File: config.mk
export PLATFORM = ihp-sg13g2
export DESIGN_NAME = dqsw_training_ctrl
export DESIGN_NICKNAME = d
export VERILOG_FILES = /design/src/rtl/dqsw_training_pkg.sv /design/src/rtl/dqsw_settle_timer.sv /design/src/rtl/dqsw_training_ctrl.sv
export SDC_FILE = /design/constraint.sdc
export NUM_CORES = 1
export LEC_CHECK = 0
export BUFFER_PORTS_ARGS = -buffer_cell sg13g2_buf_4
export CAP_MARGIN = 10
export CORE_MARGIN = 24
export CORE_UTILIZATION = 59
export CTS_BUF_LIST = sg13g2_buf_8
export DETAILED_ROUTE_END_ITERATION = 7
export PLACE_DENSITY = 0.83
export REMOVE_ABC_BUFFERS = 1
export SYNTH_ARGS = -nofsm -noshare
export SYNTH_HDL_FRONTEND = slang
export SYNTH_SLANG_ARGS = --single-unit
File: constraint.sdc
create_clock -name FAB_CLK -period 1.6 [get_ports FAB_CLK]
set_input_delay 0.32 -clock FAB_CLK [delete_from_list [all_inputs] [get_ports FAB_CLK]]
set_output_delay 0.32 -clock FAB_CLK [all_outputs]
set_load 0.005 [all_outputs]
File: src/rtl/dqsw_training_pkg.sv
// rtl/dqsw_training_pkg.sv - shared state and sample-classification types for DQS-window training
package dqsw_training_pkg;

    // Width of the settle countdown; covers the full 1..255 settle range.
    localparam int CNT_W = 8;

    typedef enum logic [2:0] {
        ST_IDLE   = 3'd0,
        ST_LOAD   = 3'd1,
        ST_CLEAR  = 3'd2,
        ST_SETTLE = 3'd3,
        ST_SAMPLE = 3'd4,
        ST_STEP   = 3'd5,
        ST_PASS   = 3'd6,
        ST_FAIL   = 3'd7
    } dqsw_state_e;

    typedef enum logic [1:0] {
        SMP_AMBIG = 2'd0,
        SMP_EARLY = 2'd1,
        SMP_LATE  = 2'd2
    } dqsw_sample_e;

    // A flag pair is only meaningful when exactly one flag is set.
    function automatic dqsw_sample_e classify_sample(input logic early, input logic late);
        dqsw_sample_e s;
        case ({early, late})
            2'b10:   s = SMP_EARLY;
            2'b01:   s = SMP_LATE;
            default: s = SMP_AMBIG;
        endcase
        return s;
    endfunction

endpackage

File: src/rtl/dqsw_settle_timer.sv
// rtl/dqsw_settle_timer.sv - loadable countdown that flags the last settle cycle
module dqsw_settle_timer
    import dqsw_training_pkg::*;
#(
    parameter int W = CNT_W
) (
    input  logic         clk_i,
    input  logic         rst_i,
    input  logic         load_i,
    input  logic         count_i,
    input  logic [W-1:0] value_i,
    output logic         expire_o
);

    logic [W-1:0] cnt_q;

    // Load the settle length, then count down once per settle cycle.
    always_ff @(posedge clk_i or posedge rst_i) begin
        if (rst_i) begin
            cnt_q <= '0;
        end else if (load_i) begin
            cnt_q <= value_i;
        end else if (count_i && (cnt_q != '0)) begin
            cnt_q <= cnt_q - W'(1);
        end
    end

    // Expires during the final counting cycle so the caller leaves on time.
    assign expire_o = count_i && (cnt_q == W'(1));

endmodule

File: src/rtl/dqsw_training_ctrl.sv
// rtl/dqsw_training_ctrl.sv - sweeps the IOD delay line to find the late-to-early DQS edge
module dqsw_training_ctrl
    import dqsw_training_pkg::*;
#(
    parameter int MAX_TAPS      = 128,
    parameter int SETTLE_CYCLES = 8,
    parameter int TAP_W         = 8
) (
    input  logic             FAB_CLK,
    input  logic             RESET,
    input  logic             START,
    output logic             BUSY,
    output logic             DONE,
    output logic             ERROR,
    output logic [TAP_W-1:0] TAP_RESULT,
    output logic             DELAY_LINE_LOAD,
    output logic             DELAY_LINE_MOVE,
    output logic             DELAY_LINE_DIRECTION,
    output logic             EYE_MONITOR_CLEAR_FLAGS,
    input  logic             EYE_MONITOR_EARLY,
    input  logic             EYE_MONITOR_LATE,
    input  logic             DELAY_LINE_OUT_OF_RANGE
);

    localparam logic [TAP_W-1:0] LAST_TAP   = TAP_W'(MAX_TAPS - 1);
    localparam logic [CNT_W-1:0] SETTLE_VAL = CNT_W'(SETTLE_CYCLES);

    dqsw_state_e      state_q;
    logic [TAP_W-1:0] tap_q;
    logic [TAP_W-1:0] tap_d;
    logic [TAP_W-1:0] result_q;
    logic             seen_late_q;
    logic             busy_q;
    logic             done_q;
    logic             error_q;
    logic             load_q;
    logic             move_q;
    logic             dir_q;
    logic             clr_q;
    logic             accept_d;
    logic             abort_d;
    logic             settle_done_d;
    dqsw_sample_e     sample_d;

    assign tap_d    = tap_q + TAP_W'(1);
    assign sample_d = classify_sample(EYE_MONITOR_EARLY, EYE_MONITOR_LATE);

    // A new sweep may only begin from a resting state; in FAIL that is after the restore pulse.
    assign accept_d = START && !busy_q &&
                      ((state_q == ST_IDLE) || (state_q == ST_PASS) || (state_q == ST_FAIL));

    // Out-of-range aborts any active sweep step; the FAIL restore cycle itself is exempt.
    assign abort_d  = DELAY_LINE_OUT_OF_RANGE && busy_q && (state_q != ST_FAIL);

    dqsw_settle_timer #(
        .W (CNT_W)
    ) u_settle_timer (
        .clk_i    (FAB_CLK),
        .rst_i    (RESET),
        .load_i   (state_q == ST_CLEAR),
        .count_i  (state_q == ST_SETTLE),
        .value_i  (SETTLE_VAL),
        .expire_o (settle_done_d)
    );

    // Sweep sequencer with every output held in a register.
    always_ff @(posedge FAB_CLK or posedge RESET) begin
        if (RESET) begin
            state_q     <= ST_IDLE;
            tap_q       <= '0;
            result_q    <= '0;
            seen_late_q <= 1'b0;
            busy_q      <= 1'b0;
            done_q      <= 1'b0;
            error_q     <= 1'b0;
            load_q      <= 1'b0;
            move_q      <= 1'b0;
            dir_q       <= 1'b0;
            clr_q       <= 1'b0;
        end else begin
            load_q <= 1'b0;
            move_q <= 1'b0;
            dir_q  <= 1'b0;
            clr_q  <= 1'b0;
            if (abort_d) begin
                state_q <= ST_FAIL;
                load_q  <= 1'b1;
            end else if (accept_d) begin
                state_q     <= ST_LOAD;
                tap_q       <= '0;
                result_q    <= '0;
                seen_late_q <= 1'b0;
                busy_q      <= 1'b1;
                done_q      <= 1'b0;
                error_q     <= 1'b0;
                load_q      <= 1'b1;
            end else begin
                case (state_q)
                    ST_LOAD: begin
                        state_q <= ST_CLEAR;
                        clr_q   <= 1'b1;
                    end
                    ST_CLEAR: begin
                        state_q <= ST_SETTLE;
                    end
                    ST_SETTLE: begin
                        if (settle_done_d) begin
                            state_q <= ST_SAMPLE;
                        end
                    end
                    ST_SAMPLE: begin
                        if ((sample_d == SMP_EARLY) && seen_late_q) begin
                            state_q  <= ST_PASS;
                            result_q <= tap_q;
                            done_q   <= 1'b1;
                            busy_q   <= 1'b0;
                        end else begin
                            if (sample_d == SMP_LATE) begin
                                seen_late_q <= 1'b1;
                            end
                            if (tap_q == LAST_TAP) begin
                                state_q <= ST_FAIL;
                                load_q  <= 1'b1;
                            end else begin
                                state_q <= ST_STEP;
                                move_q  <= 1'b1;
                                dir_q   <= 1'b1;
                            end
                        end
                    end
                    ST_STEP: begin
                        tap_q   <= tap_d;
                        state_q <= ST_CLEAR;
                        clr_q   <= 1'b1;
                    end
                    ST_FAIL: begin
                        if (busy_q) begin
                            busy_q   <= 1'b0;
                            error_q  <= 1'b1;
                            result_q <= '0;
                        end
                    end
                    default: begin
                        state_q <= state_q;
                    end
                endcase
            end
        end
    end

    assign BUSY                    = busy_q;
    assign DONE                    = done_q;
    assign ERROR                   = error_q;
    assign TAP_RESULT              = result_q;
    assign DELAY_LINE_LOAD         = load_q;
    assign DELAY_LINE_MOVE         = move_q;
    assign DELAY_LINE_DIRECTION    = dir_q;
    assign EYE_MONITOR_CLEAR_FLAGS = clr_q;

endmodule
==> results of run 1 <==
registers in the layout, summed over array words and instances (netlist names):
signal	flops
BUSY	1
DELAY_LINE_DIRECTION	1
DELAY_LINE_LOAD	1
DONE	1
ERROR	1
EYE_MONITOR_CLEAR_FLAGS	1
TAP_RESULT	8
seen_late_q	1
state_q	3
tap_q	8
u_settle_timer.cnt_q	8
how the worst max path moves through the flow:
stage | depth (start not counted) | slack (ns) | to | start
final | 6 | 0.24 | TAP_RESULT[0] | state_q[2]
after global routing | 6 | 0.11 | TAP_RESULT[0] | state_q[2]
after CTS | 6 | 0.25 | TAP_RESULT[0] | state_q[2]
after detailed placement | 6 | 0.20 | TAP_RESULT[0] | EYE_MONITOR_LATE
after global placement | 6 | 0.32 | TAP_RESULT[1] | EYE_MONITOR_LATE
after floorplan | 5 | 0.42 | u_settle_timer.cnt_q[6] | state_q[1]
power groups by stage:
stage                     clock network, uW  registers [uW]  logic [uW]
after floorplan                           0            1560         475
after global placement                    0            1550         714
after detailed placement                  0            1560         742
after CTS                               667            1550         746
after global routing                    709            1570         832
final                                   657            1550         751
logic make-up after synthesis:
| group | synth area share |
|---|---|
| AND/OR/NAND/NOR | 0.274 |
| flip-flops | 0.526 |
| AO/OA/AOI/OAI | 0.0882 |
| buffers and inverters | 0.0561 |
| XOR/XNOR | 0.0504 |
| multiplexers | 0.00573 |
worst max-delay path, cell delays in order (launching register included):
cell,delay (ns)
dfrbpq_1,0.24
buf_1,0.17
buf_1,0.15
nand2_1,0.09
a21o_1,0.13
a21oi_1,0.31
o21ai_1,0.14
cell usage in the layout, fill, tap and decap left out, types with 3 or more instances in the layout:
cell / Yosys / layout
a21oi_1: 6 / 6
nor3_1: 9 / 9
dfrbpq_1: 34 / 34
xnor2_1: 8 / 8
nor2_1: 28 / 28
buf_8: 2 / 9
a21o_1: 5 / 5
nand2_1: 20 / 20
xor2_1: 3 / 3
and2_1: 4 / 4
or3_1: 3 / 3
buf_4: 0 / 20
buf_1: 2 / 13
inv_1: 18 / 24
nor4_1: 6 / 6
nor2b_1: 7 / 7
or2_1: 3 / 3
nand4_1: 4 / 4
o21ai_1: 15 / 15
or4_1: 3 / 3
nand3_1: 5 / 5
routing by layer:
metal / global-route usage / part of all wire / vias up
Metal1: - / - / 765
Metal3: 0.0871 / 0.45 / 33
Metal2: 0.137 / 0.53 / 644
Metal5: 0 / 0 / -
Metal4: 0 / 0.025 / 0
per-stage QoR:
stage / util / std cells / power (uW) / hold WS [ns] / setup slack [ns]
finish: 0.749 / 238 / 2960 / 0.298 / 0.238
global placement: 0.700 / 223 / 2270 / 0.277 / 0.318
CTS: 0.749 / 238 / 2970 / 0.298 / 0.247
global route: 0.749 / 238 / 3110 / 0.310 / 0.110
floorplan: - / 190 / 2030 / 0.266 / 0.424
detailed placement: 0.700 / 223 / 2300 / 0.290 / 0.202
final cells by class:
cell class                 count  area share
inverter                      18      0.0264
clock inverter                 6     0.00878
timing repair buffer          33       0.103
multi-input combinational    138       0.356
clock buffer                   9      0.0571
sequential                    34       0.448
==> impl_metrics.csv, run 1 <==
group,metric,value,unit
clock_network,path_clk_slew,0.03,ns
job,cap_violations,0,
die,start_util,0.638,
route,dr_wl_metal4,131,microns
route,avgViaCountPerCell,6.06,
clock_network,ctsResizeCount,0,
min_path,hold_depth,2,
status,status,"finished, final reports clean",
placed_design,placed_cell_area,3470,sq um
timing,setup_tns,0,ns
timing,worst_slew_pin_slew,0.382,ns
layout,diodes,0,
route,drt_pass1_iterations,4,
clock_network,cts-hold-fix-buffers,0,
placed_design,dpl.hpwl,4.06,mm
timing,setup_viol,0,
worst_setup_path,r2r_slack,0.24,ns
worst_setup_path,cp-end-kind,"flip-flop",
layout,fin_area,3720,sq um
power_and_ir_drop,power_frac_seq,0.525,
timing,layout_min_cycle_time,1.36,ns
synth,synthTopCellsByCount,"dfrbpq_1, nor2_1, nand2_1",
synth,synth_area_leaders,"dfrbpq_1, nor2_1, nand2_1",
layout,fin_nets,240,
timing,max_slew_margin,0.848,
synth,synth_ff_type,"dfrbpq_1",
route,drtAntennaViolNets,0,
synth,synthCells,196,
clock_network,insertion_delay,0.17,ns
layout,fill_cells,220,
synth,yosysMostFrequentCell,"dfrbpq_1",
worst_setup_path,crit_fanout,8,
route,drc,0,
layout,drive_gt1_frac,0.130,
die,die_area,14700,sq um
worst_setup_path,critPathKind,"flip-flop to flip-flop",
min_path,min_path_type,"flip-flop to flip-flop",
worst_setup_path,critPathLaunchType,"flip-flop",
clock_network,htreeDepth,3,
timing,drv_fanout,0,
power_and_ir_drop,intPower,2190,uW
die,fp.dieW,121,microns
worst_setup_path,required,1.63,ns
global_routing,grt_pass1_wl,8.73,mm
power_and_ir_drop,p_leak,0.101,uW
min_path,hold_end,"u_settle_timer.cnt_q[7]",
power_and_ir_drop,power_density,797,nW/um^2
worst_setup_path,r2r-end,"TAP_RESULT[0]",
clock_network,clockRootBuffer,"buf_8",
synth,yosysWarningCount,1,
power_and_ir_drop,clkPwrFrac,0.222,
die,row_count,18,
layout,area_growth_syn_to_layout,17.4,%
die,core-area,4960,sq um
synth,avgSynthCellArea,16.2,sq um
placed_design,port_buffers,20,
global_routing,grt_max_degree,9,
synth,yosysTopAreaCell,"dfrbpq_1",
global_routing,antenna_found_initial,0,
die,die_h,121,microns
worst_setup_path,cp.arrival,1.39,ns
timing,max_freq,734,MHz
route,routed_wl,5.29,mm
synth,synth-seq-cells,34,
route,dr_wl_metal3,2.37,mm
die,n_tap_cell,0,
synth,ys_types,28,
clock_network,cts_sinks,34,
die,io_pins,21,
clock_network,cts_tree,"built",
timing,finClkSkew,0.00196,ns
global_routing,grt_pass1_vias,1471,
route,metal2_length,2.79,mm
route,wl_per_cell,22.2,microns
worst_setup_path,rr_worst_depth,6,
worst_setup_path,reg2reg_from,"state_q[2]",
power_and_ir_drop,power_frac_comb,0.254,
power_and_ir_drop,p_switching,771,uW
global_routing,grt_util_all_layers,0.0546,
placed_design,gp_congestion,0.492,
timing,final_hold_viol_count,0,
timing,finalCritPeriodShare,0.851,
power_and_ir_drop,vdd_drop_max,3.63,mV
timing,rsz0062_at_grt,"no",
synth,syn_area,3170,sq um
route,first_iter_violations,114,
layout,ff_latch_area,1670,sq um
min_path,min_from,"u_settle_timer.cnt_q[7]",
route,vias,1442,
clock_network,ctsLongestPathBuffers,2,
synth,synth_top_area_frac,0.526,
synth,ys_seq_area_frac,0.526,
layout,multi_input_area,1320,sq um
timing,drv_slew,0,
clock_network,cts_buffers,9,
global_routing,grt.overflow.total,0,
power_and_ir_drop,switching_share,0.260,
clock_network,cts_setup_buffers,0,
No activity file was read; power rests on OpenSTA's default activity.
==> run 2: changes to the inputs <==
- REMOVE_ABC_BUFFERS: 1 -> not set
==> impl_metrics.csv, run 2 (synthesized netlist as in run 1, its figures left out) <==
group,metric,value,unit
global_routing,grt_util_all_layers,0.0564,
global_routing,grt.overflow.total,0,
global_routing,grt_max_degree,9,
clock_network,path_clk_slew,0.03,ns
worst_setup_path,rr_worst_depth,6,
power_and_ir_drop,power_frac_seq,0.518,
timing,final_hold_viol_count,0,
global_routing,busiest_layer,"Metal2",
worst_setup_path,cp.arrival,1.37,ns
layout,drive_gt1_frac,0.131,
route,wl_per_cell,23.9,microns
global_routing,grt_pass1_wl,9.25,mm
die,die_area,14700,sq um
global_routing,grt_pass1_vias,1532,
timing,layout_min_cycle_time,1.35,ns
clock_network,cts-hold-fix-buffers,0,
layout,layout_commonest_cell,"dfrbpq_1",
placed_design,dpl.hpwl,4.09,mm
placed_design,gp_congestion,0.525,
layout,final_cells,236,
global_routing,antenna_found_initial,0,
timing,setup_viol,0,
timing,finalCritPeriodShare,0.844,
die,core-area,4960,sq um
layout,fill_cells,216,
global_routing,use_metal3,0.0929,
clock_network,clockRootBuffer,"buf_8",
worst_setup_path,critPathLaunchType,"flip-flop",
worst_setup_path,path_cells,"buf_1, inv_1, nor3_1, o21ai_1, a21oi_1, o21ai_1",
layout,final_cell_mix,"dfrbpq_1, nor2_1, inv_1, nand2_1, buf_4",
power_and_ir_drop,vdd_drop_max,4.80,mV
route,metal2_length,2.76,mm
power_and_ir_drop,power_density,806,nW/um^2
worst_setup_path,crit_fanout,8,
power_and_ir_drop,intPower,2190,uW
worst_setup_path,slowest_stage,"a21oi_1",
timing,setup_tns,0,ns
clock_network,ctsResizeCount,0,
die,row_count,18,
min_path,min_path_type,"flip-flop to flip-flop",
power_and_ir_drop,clkPwrFrac,0.226,
route,dr_wl_metal4,165,microns
worst_setup_path,cp-end-kind,"flip-flop",
clock_network,ctsLongestPathBuffers,2,
timing,rsz0062_at_grt,"no",
route,drc,0,
worst_setup_path,cp_top_family,"compound AO/OA/AOI/OAI gates",
layout,area_growth_syn_to_layout,16.9,%
timing,drv_slew,0,
route,dr_wl_metal3,2.72,mm
clock_network,htreeDepth,3,
power_and_ir_drop,power_frac_comb,0.256,
worst_setup_path,critPathBufInv,2,
clock_network,cts_tree,"built",
power_and_ir_drop,p_switching,797,uW
min_path,hold_depth,2,
route,drt_pass1_iterations,4,
clock_network,cts_sinks,34,
worst_setup_path,cp.depth,6,
die,die_h,121,microns
global_routing,metal4_usage,0,
die,n_tap_cell,0,
clock_network,insertion_delay,0.17,ns
placed_design,port_buffers,20,
die,start_util,0.638,
worst_setup_path,critPathKind,"flip-flop to flip-flop",
layout,diodes,0,
status,status,"finished, final reports clean",
clock_network,cts_setup_buffers,0,
worst_setup_path,required,1.62,ns
worst_setup_path,critical-path-max-stage-delay,0.31,ns
power_and_ir_drop,switching_share,0.267,
job,cap_violations,0,
timing,finClkSkew,0.00584,ns
global_routing,grt_util_metal2,0.138,
power_and_ir_drop,p_leak,0.103,uW
layout,fin_nets,238,
placed_design,dp.cells,221,
route,avgViaCountPerCell,6.39,
route,first_iter_violations,160,
route,vias,1509,
route,routed_wl,5.64,mm
timing,drv_fanout,0,
die,io_pins,21,
clock_network,cts_buffers,9,
synth,syn_nets,202,
timing,worst_slew_pin_slew,0.372,ns
timing,max_freq,741,MHz
worst_setup_path,critPathMostFrequentCell,"o21ai_1",
timing,max_slew_margin,0.852,
route,drtAntennaViolNets,0,
die,fp.dieW,121,microns
-- run 2: cell count changes in the layout (fill, tap and decap cells not counted), sizes merged --
| cell | change |
|---|---|
| buf | -2 |
-- run 2: routing by layer --
metal | up-vias | share of wire
Metal1 | 758 | -
Metal2 | 709 | 0.49
Metal3 | 42 | 0.48
Metal4 | 0 | 0.029
Metal5 | - | 0
-- run 2: worst min-delay path, stage by stage, from the launching register on --
cell      delay (ns)
dfrbpq_1        0.18
inv_1           0.03
a21oi_1         0.05
-- run 2: power groups by stage --
stage	combinational (uW)	sequential (uW)	clock, uW
floorplan	588	1520	0
global placement	718	1540	0
detailed placement	754	1550	0
CTS	761	1550	679
global route	851	1570	714
finish	764	1550	673
-- run 2: final timing paths --
check	start	end	slack, ns
max reg2reg	state_q[2]	TAP_RESULT[1]	0.25
max	state_q[2]	TAP_RESULT[1]	0.25
max in group asynchronous	RESET	TAP_RESULT[2]	0.80
min	seen_late_q	seen_late_q	0.30
min in group asynchronous	RESET	u_settle_timer.cnt_q[6]	0.49
min reg2reg	seen_late_q	seen_late_q	0.30
-- run 2: area by class of cell --
class	instances	area, sq um	area share
clock buffer	9	212	0.0573
multi-input combinational	138	1320	0.358
timing repair buffer	31	370	0.100
sequential	34	1670	0.450
inverter	18	98.0	0.0265
clock inverter	6	32.7	0.00882
-- run 2: metrics by stage --
| stage | hold slack [ns] | power (uW) | setup WS, ns | cell area [sq um] | utilization |
|---|---|---|---|---|---|
| after floorplan | 0.266 | 2110 | 0.483 | 3170 | - |
| after global placement | 0.279 | 2260 | 0.338 | 3460 | 0.697 |
| after detailed placement | 0.288 | 2310 | 0.245 | 3460 | 0.697 |
| after CTS | 0.299 | 2990 | 0.276 | 3700 | 0.746 |
| after global routing | 0.326 | 3130 | 0.128 | 3700 | 0.746 |
| final | 0.295 | 2980 | 0.250 | 3700 | 0.746 |
==> run 3: changes to the inputs <==
- clock period: 1.6 -> 1.4 ns (I/O delays scaled with it)
==> impl_metrics.csv, run 3 (synthesized netlist as in run 1, its figures left out) <==
group,metric,value,unit
worst_setup_path,rr_worst_depth,7,
clock_network,htreeDepth,3,
die,row_count,18,
synth,syn_nets,202,
route,avgViaCountPerCell,6.33,
global_routing,grt_pass1_vias,1467,
timing,fin_ws,0.139,ns
power_and_ir_drop,p_leak,0.102,uW
die,io_pins,21,
timing,whs,0.288,ns
placed_design,dpl.hpwl,4.05,mm
route,vias,1506,
clock_network,cts_tree,"built",
timing,max_slew_margin,0.893,
route,drc,0,
worst_setup_path,r2r_slack,0.14,ns
power_and_ir_drop,power_density,916,nW/um^2
worst_setup_path,crit_start,"state_q[2]",
status,status,"finished, final reports clean",
timing,max_freq,793,MHz
job,cap_violations,0,
clock_network,cts_sinks,34,
power_and_ir_drop,vdd_drop_max,8.21,mV
clock_network,ctsResizeCount,0,
route,wl_per_cell,22.9,microns
layout,post-route-util,0.751,
die,die_h,121,microns
layout,fin_nets,240,
worst_setup_path,critPathLaunchType,"flip-flop",
worst_setup_path,critPathKind,"flip-flop to flip-flop",
min_path,min_path_type,"flip-flop to flip-flop",
timing,layout_min_cycle_time,1.26,ns
clock_network,insertion_delay,0.17,ns
global_routing,grt_max_degree,9,
clock_network,ctsLongestPathBuffers,2,
timing,setup_viol,0,
die,n_tap_cell,0,
timing,worst_slew_pin_slew,0.269,ns
timing,setup_tns,0,ns
clock_network,cts-hold-fix-buffers,0,
clock_network,cts_setup_buffers,0,
global_routing,metal4_usage,0.000975,
placed_design,port_buffers,20,
route,drt_pass1_iterations,4,
timing,finClkSkew,0.00404,ns
worst_setup_path,cp.arrival,1.28,ns
die,die_area,14700,sq um
layout,diodes,0,
global_routing,grt_pass1_wl,8.94,mm
global_routing,grt.overflow.total,0,
global_routing,antenna_found_initial,0,
global_routing,busiest_layer,"Metal2",
route,drtAntennaViolNets,0,
worst_setup_path,crit_end,"TAP_RESULT[2]",
timing,finalCritPeriodShare,0.901,
global_routing,grt_util_all_layers,0.0554,
layout,layout_commonest_cell,"dfrbpq_1",
timing,rsz0062_at_grt,"no",
clock_network,path_clk_slew,0.03,ns
clock_network,cts_buffers,9,
layout,drive_gt1_frac,0.143,
route,routed_wl,5.45,mm
die,start_util,0.638,
layout,final_cell_mix,"dfrbpq_1, nor2_1, inv_1, nand2_1, buf_4",
timing,drv_fanout,0,
placed_design,gp_congestion,0.491,
worst_setup_path,cp-end-kind,"flip-flop",
layout,area_growth_syn_to_layout,17.6,%
timing,drv_slew,0,
global_routing,use_metal3,0.0921,
die,fp.dieW,121,microns
worst_setup_path,r2r-end,"TAP_RESULT[2]",
power_and_ir_drop,p_total,3410,uW
timing,final_hold_viol_count,0,
worst_setup_path,reg2reg_from,"state_q[2]",
worst_setup_path,required,1.42,ns
route,first_iter_violations,117,
clock_network,clockRootBuffer,"buf_8",
worst_setup_path,crit_fanout,8,
die,core-area,4960,sq um
placed_design,dp_slack,0.118,ns
global_routing,grt_util_metal2,0.134,
## run 3: per-stage QoR
step / area, sq um / cells
floorplan: 3170 / 196
global placement: 3480 / 223
detailed placement: 3480 / 223
CTS: 3720 / 238
global route: 3730 / 238
finish: 3730 / 238
## run 3: worst max-delay path, cell delays in order, from the launching register on
cell	delay, ns
dfrbpq_1	0.26
buf_2	0.16
buf_1	0.12
nand3_1	0.10
nor2_1	0.12
buf_1	0.19
nand2_1	0.10
o21ai_1	0.07
## run 3: area by class of cell
type,instances,area [sq um]
Clock buffer,9,212
Sequential cell,34,1670
Multi-Input combinational cell,138,1330
Clock inverter,6,32.7
Inverter,18,98.0
Timing Repair Buffer,33,388
Fill cell,216,1240
## run 3: per-layer routing
layer | vias to the layer above | wire length [microns]
Metal5 | - | 0
Metal4 | 0 | 198
Metal3 | 51 | 2630
Metal2 | 695 | 2620
Metal1 | 760 | -
## run 3: where the power goes
part	switching, uW	internal [uW]	total (uW)
sequential	155	1630	1780
combinational	472	401	873
clock	273	484	757
total	900	2510	3410
## run 3: worst min path at each step
stage | startpoint | end | slack (ns) | cells past startpoint
after floorplan | u_settle_timer.cnt_q[7] | u_settle_timer.cnt_q[7] | 0.27 | 2
after global placement | u_settle_timer.cnt_q[7] | u_settle_timer.cnt_q[7] | 0.28 | 2
after detailed placement | u_settle_timer.cnt_q[7] | u_settle_timer.cnt_q[7] | 0.29 | 2
after CTS | u_settle_timer.cnt_q[7] | u_settle_timer.cnt_q[7] | 0.29 | 2
after global routing | u_settle_timer.cnt_q[7] | u_settle_timer.cnt_q[7] | 0.31 | 2
final | u_settle_timer.cnt_q[7] | u_settle_timer.cnt_q[7] | 0.29 | 2
